[src/rtl/countdown_pkg.sv]
// Shared types and constants for the BCD countdown timer.
//   state_e          : timer FSM state (IDLE, RUN, DONE)
//   BCD_DIGIT_W      : bits per BCD digit
//   BCD_MAX          : largest legal BCD digit value
//   bcd_digit_valid  : true when a nibble is a legal BCD digit
package countdown_pkg;

  typedef enum logic [1:0] {
    IDLE = 2'd0,
    RUN  = 2'd1,
    DONE = 2'd2
  } state_e;

  localparam int unsigned BCD_DIGIT_W = 4;
  localparam logic [BCD_DIGIT_W-1:0] BCD_MAX = 4'd9;

  function automatic logic bcd_digit_valid(input logic [BCD_DIGIT_W-1:0] d);
    return d <= BCD_MAX;
  endfunction

endpackage

[src/rtl/bcd_down_digit.sv]
// One BCD digit of the down-counter. State updates on the falling clock edge.
//   clock         : counter clock (falling edge active)
//   reset_n       : synchronous active-low reset, clears the digit
//   load          : write load_value into the digit (has priority over borrow_in)
//   load_value    : value to load
//   borrow_in     : decrement request for this digit
//   digit         : registered digit value
//   borrow_out    : decrement request for the next digit (digit == 0 && borrow_in)
//   digit_invalid : load_value is not a legal BCD digit
module bcd_down_digit
  import countdown_pkg::*;
(
  input  logic                   clock,
  input  logic                   reset_n,
  input  logic                   load,
  input  logic [BCD_DIGIT_W-1:0] load_value,
  input  logic                   borrow_in,
  output logic [BCD_DIGIT_W-1:0] digit,
  output logic                   borrow_out,
  output logic                   digit_invalid
);

  logic [BCD_DIGIT_W-1:0] digit_q, digit_d;

  always_comb begin
    digit_d = digit_q;
    if (load) begin
      digit_d = load_value;
    end else if (borrow_in) begin
      digit_d = (digit_q == '0) ? BCD_MAX : digit_q - 1'b1;
    end
  end

  always_ff @(negedge clock) begin
    if (!reset_n) begin
      digit_q <= '0;
    end else begin
      digit_q <= digit_d;
    end
  end

  assign digit         = digit_q;
  assign borrow_out    = borrow_in && (digit_q == '0);
  assign digit_invalid = !bcd_digit_valid(load_value);

endmodule

[src/rtl/bcd_countdown_timer.sv]
// Loadable multi-digit BCD down-counter with one-cycle underflow pulse.
// All state updates on the falling edge of control_clock.
//   control_clock             : clock (falling edge active)
//   control_counter_reset_n   : synchronous active-low reset
//   control_counter_load      : load control_counter_preset this edge
//   control_counter_preset    : BCD preset value
//   control_counter_enable    : decrement enable while running
//   control_counter_underflow : registered, high for the cycle the FSM is in DONE
//   control_counter_busy      : registered, high while the FSM is in RUN
//   control_counter_error     : sticky flag, set by a load with a nibble > 9
//   counter_output            : registered BCD count
// Build option: define COUNTDOWN_AUTO_RELOAD_EN for a periodic timer that
// reloads the last valid preset on DONE.
module bcd_countdown_timer
  import countdown_pkg::*;
#(
  parameter int unsigned DIGITS = 2
) (
  input  logic                          control_clock,
  input  logic                          control_counter_reset_n,
  input  logic                          control_counter_load,
  input  logic [BCD_DIGIT_W*DIGITS-1:0] control_counter_preset,
  input  logic                          control_counter_enable,
  output logic                          control_counter_underflow,
  output logic                          control_counter_busy,
  output logic                          control_counter_error,
  output logic [BCD_DIGIT_W*DIGITS-1:0] counter_output
);

  localparam int unsigned W = BCD_DIGIT_W * DIGITS;

  state_e         state_q, state_d;
  logic           error_q, error_d;
  logic           underflow_q;
  logic           busy_q;

  logic [DIGITS-1:0] nibble_invalid;
  logic [DIGITS:0]   borrow;
  logic [W-1:0]      digit_load_value;
  logic              digit_load;
  logic              preset_ok;
  logic              decrement;
  logic              count_is_one;
  logic              reload_fire;

  // Invalid nibbles are reported by the digits themselves; load_value carries
  // the preset whenever an external load is requested.
  assign preset_ok    = control_counter_load && (nibble_invalid == '0);
  assign decrement    = (state_q == RUN) && control_counter_enable && !control_counter_load;
  assign borrow[0]    = decrement;
  assign count_is_one = (counter_output == W'(1));

`ifdef COUNTDOWN_AUTO_RELOAD_EN
  logic [W-1:0] reload_q, reload_d;

  assign reload_fire      = (state_q == DONE) && !control_counter_load;
  assign digit_load_value = control_counter_load ? control_counter_preset : reload_q;

  always_comb begin
    reload_d = reload_q;
    if (preset_ok) begin
      reload_d = control_counter_preset;
    end
  end

  always_ff @(negedge control_clock) begin
    if (!control_counter_reset_n) begin
      reload_q <= '0;
    end else begin
      reload_q <= reload_d;
    end
  end
`else
  assign reload_fire      = 1'b0;
  assign digit_load_value = control_counter_preset;
`endif

  assign digit_load = preset_ok || reload_fire;

  for (genvar i = 0; i < DIGITS; i++) begin : g_digit
    bcd_down_digit u_digit (
      .clock         (control_clock),
      .reset_n       (control_counter_reset_n),
      .load          (digit_load),
      .load_value    (digit_load_value[i*BCD_DIGIT_W +: BCD_DIGIT_W]),
      .borrow_in     (borrow[i]),
      .digit         (counter_output[i*BCD_DIGIT_W +: BCD_DIGIT_W]),
      .borrow_out    (borrow[i+1]),
      .digit_invalid (nibble_invalid[i])
    );
  end

  always_comb begin
    state_d = state_q;
    error_d = error_q;
    if (control_counter_load) begin
      if (preset_ok) begin
        error_d = 1'b0;
        state_d = (control_counter_preset == '0) ? DONE : RUN;
      end else begin
        error_d = 1'b1;
      end
    end else begin
      case (state_q)
        // borrow[DIGITS] only rises if RUN somehow held a zero count; leave RUN
        // rather than keep counting through the wrap.
        RUN: if ((decrement && count_is_one) || borrow[DIGITS]) state_d = DONE;
`ifdef COUNTDOWN_AUTO_RELOAD_EN
        DONE: state_d = (reload_q == '0) ? DONE : RUN;
`else
        DONE: state_d = IDLE;
`endif
        IDLE: state_d = IDLE;
        default: state_d = IDLE;
      endcase
    end
  end

  always_ff @(negedge control_clock) begin
    if (!control_counter_reset_n) begin
      state_q     <= IDLE;
      error_q     <= 1'b0;
      underflow_q <= 1'b0;
      busy_q      <= 1'b0;
    end else begin
      state_q     <= state_d;
      error_q     <= error_d;
      underflow_q <= (state_d == DONE);
      busy_q      <= (state_d == RUN);
    end
  end

  assign control_counter_underflow = underflow_q;
  assign control_counter_busy      = busy_q;
  assign control_counter_error     = error_q;

endmodule
[config.mk]
export PLATFORM = asap7
export DESIGN_NAME = bcd_countdown_timer
export DESIGN_NICKNAME = d
export VERILOG_FILES = /design/src/rtl/countdown_pkg.sv /design/src/rtl/bcd_down_digit.sv /design/src/rtl/bcd_countdown_timer.sv
export SDC_FILE = /design/constraint.sdc
export NUM_CORES = 1
export LEC_CHECK = 0
export BUFFER_PORTS_ARGS = -buffer_cell BUFx2_ASAP7_75t_R
export CAP_MARGIN = 20
export CELL_PAD_IN_SITES_DETAIL_PLACEMENT = 2
export CELL_PAD_IN_SITES_GLOBAL_PLACEMENT = 2
export CORE_MARGIN = 2
export CORE_UTILIZATION = 33
export CORNER = BC
export DETAILED_ROUTE_END_ITERATION = 7
export PLACE_DENSITY = 0.83
export SYNTH_ARGS = -nofsm -noshare
export SYNTH_HDL_FRONTEND = slang
export SYNTH_SLANG_ARGS = --single-unit
[constraint.sdc]
# times in ps, capacitances in fF
create_clock -name control_clock -period 220 [get_ports control_clock]
set_clock_uncertainty 10 [all_clocks]
set_input_delay 44 -clock control_clock [delete_from_list [all_inputs] [get_ports control_clock]]
set_output_delay 44 -clock control_clock [all_outputs]
set_load 3 [all_outputs]
After elaboration in Yosys (flattened, before gate mapping)
Cells that the tools add are included.
{ "op_classes": {"add_sub_neg": 2, "magnitude_cmp": 2, "eq_ne": 4, "mux": 12, "n_reduce_logical": 16} }
{ "ops": {"columns": ["operator", "count"], "rows": [
  ["$mux 4", 6],
  ["$mux 2", 5],
  ["$eq 8x1->1 const B", 1],
  ["$le 4x4->1 const B", 2],
  ["$logic_not 4->1", 2],
  ["$logic_not 8->1", 1],
  ["$sub 4x1->4 const B", 2],
  ["$logic_and 1x1->1", 6],
  ["$eq 2x1->1 const B", 2],
  ["$reduce_bool 2->1", 2],
  ["$logic_not 1->1", 3],
  ["$eq 2x2->1 const B", 1],
  ["$logic_not 2->1", 1],
  ["$logic_or 1x1->1", 1],
  ["$mux 1", 1]
]} }
{ "word_totals": {"register_bits": 13, "in_bits": 12, "output_inout_bits": 11, "wordCells": 42} }

Longest topological paths before layout
{ "logic_depth": {"depth_word": 10, "mapped_depth": 6, "ltp_nobuf": 5} }

By module
Synthesis repeated with hierarchy kept, for this count alone.
{ "unflattened": {"hier_cells": 106, "area_unflattened_um2": 13.005} }
{ "modules_own_cells": {"columns": ["module", "instances", "cells_each", "area_per_inst_um2", "seq_area_each_um2"], "rows": [
  ["bcd_down_digit", 2, 35, 4.476, 1.166],
  ["bcd_countdown_timer", 1, 36, 4.053, 1.458]
]} }

==> results.py <==
metrics = {
    "worst_setup_path": {
        "path_class": "reg2out",
        "worstPathArrival_ps": 218,
        "path_max_fanout": 2,
        "r2r-end": "state_q[0]$_SDFF_NN0_",
        "regToRegSetupSlack_ps": 11,
        "critPathLaunchType": "register",
        "rr_startpoint": "g_digit[1].u_digit.digit[2]$_SDFFE_NN0P_",
        "crit_required_ps": 166,
        "endpoint_kind": "output port",
        "r2r_cells": 7,
    },
    "final_layout": {
        "final_common_cell": "BUFx3",
        "drive_gt1_share_pct": 71.9,
        "n_fill_cell": 246,
        "final_cell_mix": "BUFx3, BUFx6f, OA21x2, DFFLQNx1",
        "final_core_util_pct": 56.9,
        "syn_to_final_growth_pct": 63.8,
        "layout.nets": 173,
        "antenna_cells": 0,
        "finalNonFillerCells": 204,
    },
    "global_route": {
        "grt_pass1_wl_um": 658,
        "grt_overflow": 0,
        "grt_pass1_vias": 1211,
        "grt_max_degree": 8,
        "grt_use_total_pct": 5.33,
    },
    "logic_synthesis": {
        "syn_avg_cell_area_sq_um": 0.125,
        "synth_seq_cells": 13,
        "syn_nets": 112,
        "synth_comb_area_leader": "simple AND/OR/NAND/NOR gates",
        "synthSimpleGateAreaFrac_pct": 30.4,
        "synth_compound_area_share_pct": 27.8,
        "yosys.area_share.adder_pct": 0,
        "synth-seq-area-share_pct": 30.4,
        "synth-xor-area-share_pct": 2.57,
        "yosysWarnings": 1,
        "synth_cell_types": 29,
        "synth_area_sq_um": 12.5,
        "synthCells": 100,
    },
    "sta": {
        "rsz0062_at_grt": "yes",
        "hold_viol": 0,
        "tightest_slew_ps": 35.1,
        "fin_setup_tns_ps": -892,
        "slew_violations": 0,
        "layout_setup_ws_ps": -52.1,
        "max_slew_margin_pct": 89.0,
        "finalSetupViolCount": 24,
    },
    "route": {
        "first_pass_iters": 2,
        "wirelength_um": 491,
        "ant_nets": 0,
        "via_count": 1274,
        "wl_per_cell_um": 2.41,
        "drcViolationCount": 0,
        "drt_iter0_drc": 31,
        "vias_per_cell": 6.25,
    },
    "clock_network": {
        "cts_buffer_depth": 2,
        "cts_tree": "done",
        "cts_sinks": 13,
        "root_buffer": "BUFx2",
        "clock_latency_ps": 33,
        "htree_levels": 1,
        "clkTransAtPathRegs_ps": 17,
        "cts_buffers": 3,
        "cts_hold_buf": 0,
    },
    "job": {
        "max-cap-violations": 0,
    },
    "hold_path": {
        "holdPathStages": 3,
        "min_to": "control_counter_error$_SDFFE_NN0P_",
        "worstHoldStart": "control_counter_error$_SDFFE_NN0P_",
        "hold_class": "reg2reg",
    },
    "floorplan": {
        "rows": 22,
        "die_area_sq_um": 103,
        "start_util_pct": 34.7,
        "coreArea_sq_um": 35.9,
        "boundaryPins": 23,
        "die_h_um": 10.1,
        "die_w_um": 10.1,
    },
    "placement": {
        "hpwl_um": 318,
        "place_inst": 190,
        "gp_congestion": 0.506,
        "port_buffers": 22,
    },
    "power_and_ir_drop": {
        "ir_drop_uv": 3110,
        "finalPower_w": 0.000267,
        "leakage_nw": 15.1,
        "pwr_density_cell_nw_per_um2": 13100,
    },
    "run_status": {
        "violations": "setup timing",
        "outcome": "complete, but fails checks",
    },
}
[metrics by stage]
| step | setup slack, ps | area (sq um) | hold slack (ps) |
|---|---|---|---|
| finish | -52.1 | 20.4 | 56.5 |
| global route | -56.6 | 20.4 | 58.7 |
| CTS | -50.6 | 20.0 | 56.0 |
| detailed placement | -72.2 | 17.8 | 55.5 |
| global placement | -70.8 | 17.8 | 56.0 |
| floorplan | -56.0 | 13.0 | 52.4 |
[synthesized netlist by cell type]
library cell,instances,area share [%]
OA22x2,1,1.2
INVx1,17,6.0
OAI21x1,4,3.7
AOI21x1,1,0.93
OR4x1,3,2.5
OA21x2,11,9.0
NOR2x2,2,2.3
AND2x2,8,5.6
DFFLQNx1,13,30
OR2x2,1,0.70
AO221x1,1,1.2
OA211x2,5,4.7
XNOR2x2,1,1.3
XOR2x2,1,1.3
NAND2x1,2,1.4
NOR2x1,3,2.1
BUFx6f,2,2.3
AND4x1,3,2.5
AND3x4,1,1.6
AO33x2,1,1.2
OR3x1,4,2.8
AND5x1,2,1.9
AND3x1,3,2.1
AO21x1,3,2.1
AO22x1,2,2.1
AND5x2,1,2.3
OA31x2,1,1.8
NOR3x1,2,2.6
BUFx2,1,0.58
[worst max path at each step]
stage                                                   from                              endpoint  slack, ps  depth (start not counted)
floorplan                               control_counter_load  control_counter_underflow$_SDFF_NN0_        -56                          6
global placement                   control_counter_preset[5]                 state_q[0]$_SDFF_NN0_        -71                          7
detailed placement                 control_counter_preset[5]                 state_q[0]$_SDFF_NN0_        -72                          7
CTS                 g_digit[0].u_digit.digit[3]$_SDFFE_NN0P_                     counter_output[3]        -51                          2
global route        g_digit[0].u_digit.digit[3]$_SDFFE_NN0P_                     counter_output[3]        -57                          2
finish              g_digit[0].u_digit.digit[3]$_SDFFE_NN0P_                     counter_output[3]        -52                          2
[area by class of cell]
cell class	instances	area, sq um	share of cell area, %
tap	44	1.28	6.28
multi-input combinational	67	7.93	38.8
timing repair buffer	59	6.17	30.2
clock buffer	4	0.292	1.43
sequential	13	3.85	18.8
inverter	17	0.919	4.49
[layer usage]
metal	routed length (um)	part of all wire, %	GRT usage (%)
M2	174	35	9.75
M3	263	54	11.4
M4	41	8.4	2.38
M5	12	2.4	2.28
M6	0	0	0
M7	0	0	0
[flip-flops by register name, summed over array words and instances, names as in the netlist]
register / count
control_counter_error: 1
g_digit.u_digit.digit: 8
state_q: 2
control_counter_underflow: 1
control_counter_busy: 1
[what timing repair did]
| item | CTS | global route |
|---|---|---|
| setup buffers | 6 | 4 |
| setup endpoints to repair | 24 | 24 |
| pin swaps | 24 | 11 |
| resized for setup | 48 | 2 |
[worst max-delay path, stage by stage (launching register included)]
cell	delay (ps)
DFFLQNx2	49
INVx2	11
BUFx6f	14
[where the power goes]
group / switching, W / internal [W] / total [W] / leakage (nW)
registers: 0.00000468 / 0.0000963 / 0.000101 / 2.29
logic: 0.0000471 / 0.0000621 / 0.000109 / 12.6
clock network: 0.0000327 / 0.0000242 / 0.0000570 / 0.174
total: 0.0000846 / 0.000183 / 0.000267 / 15.1
[cell families after synthesis]
logic type | count (synthesis)
flip-flops | 13
buffers and inverters | 20
AO/OA/AOI/OAI | 30
AND/OR/NAND/NOR | 35
XOR/XNOR | 2
Power figures use the tool's default switching activity.
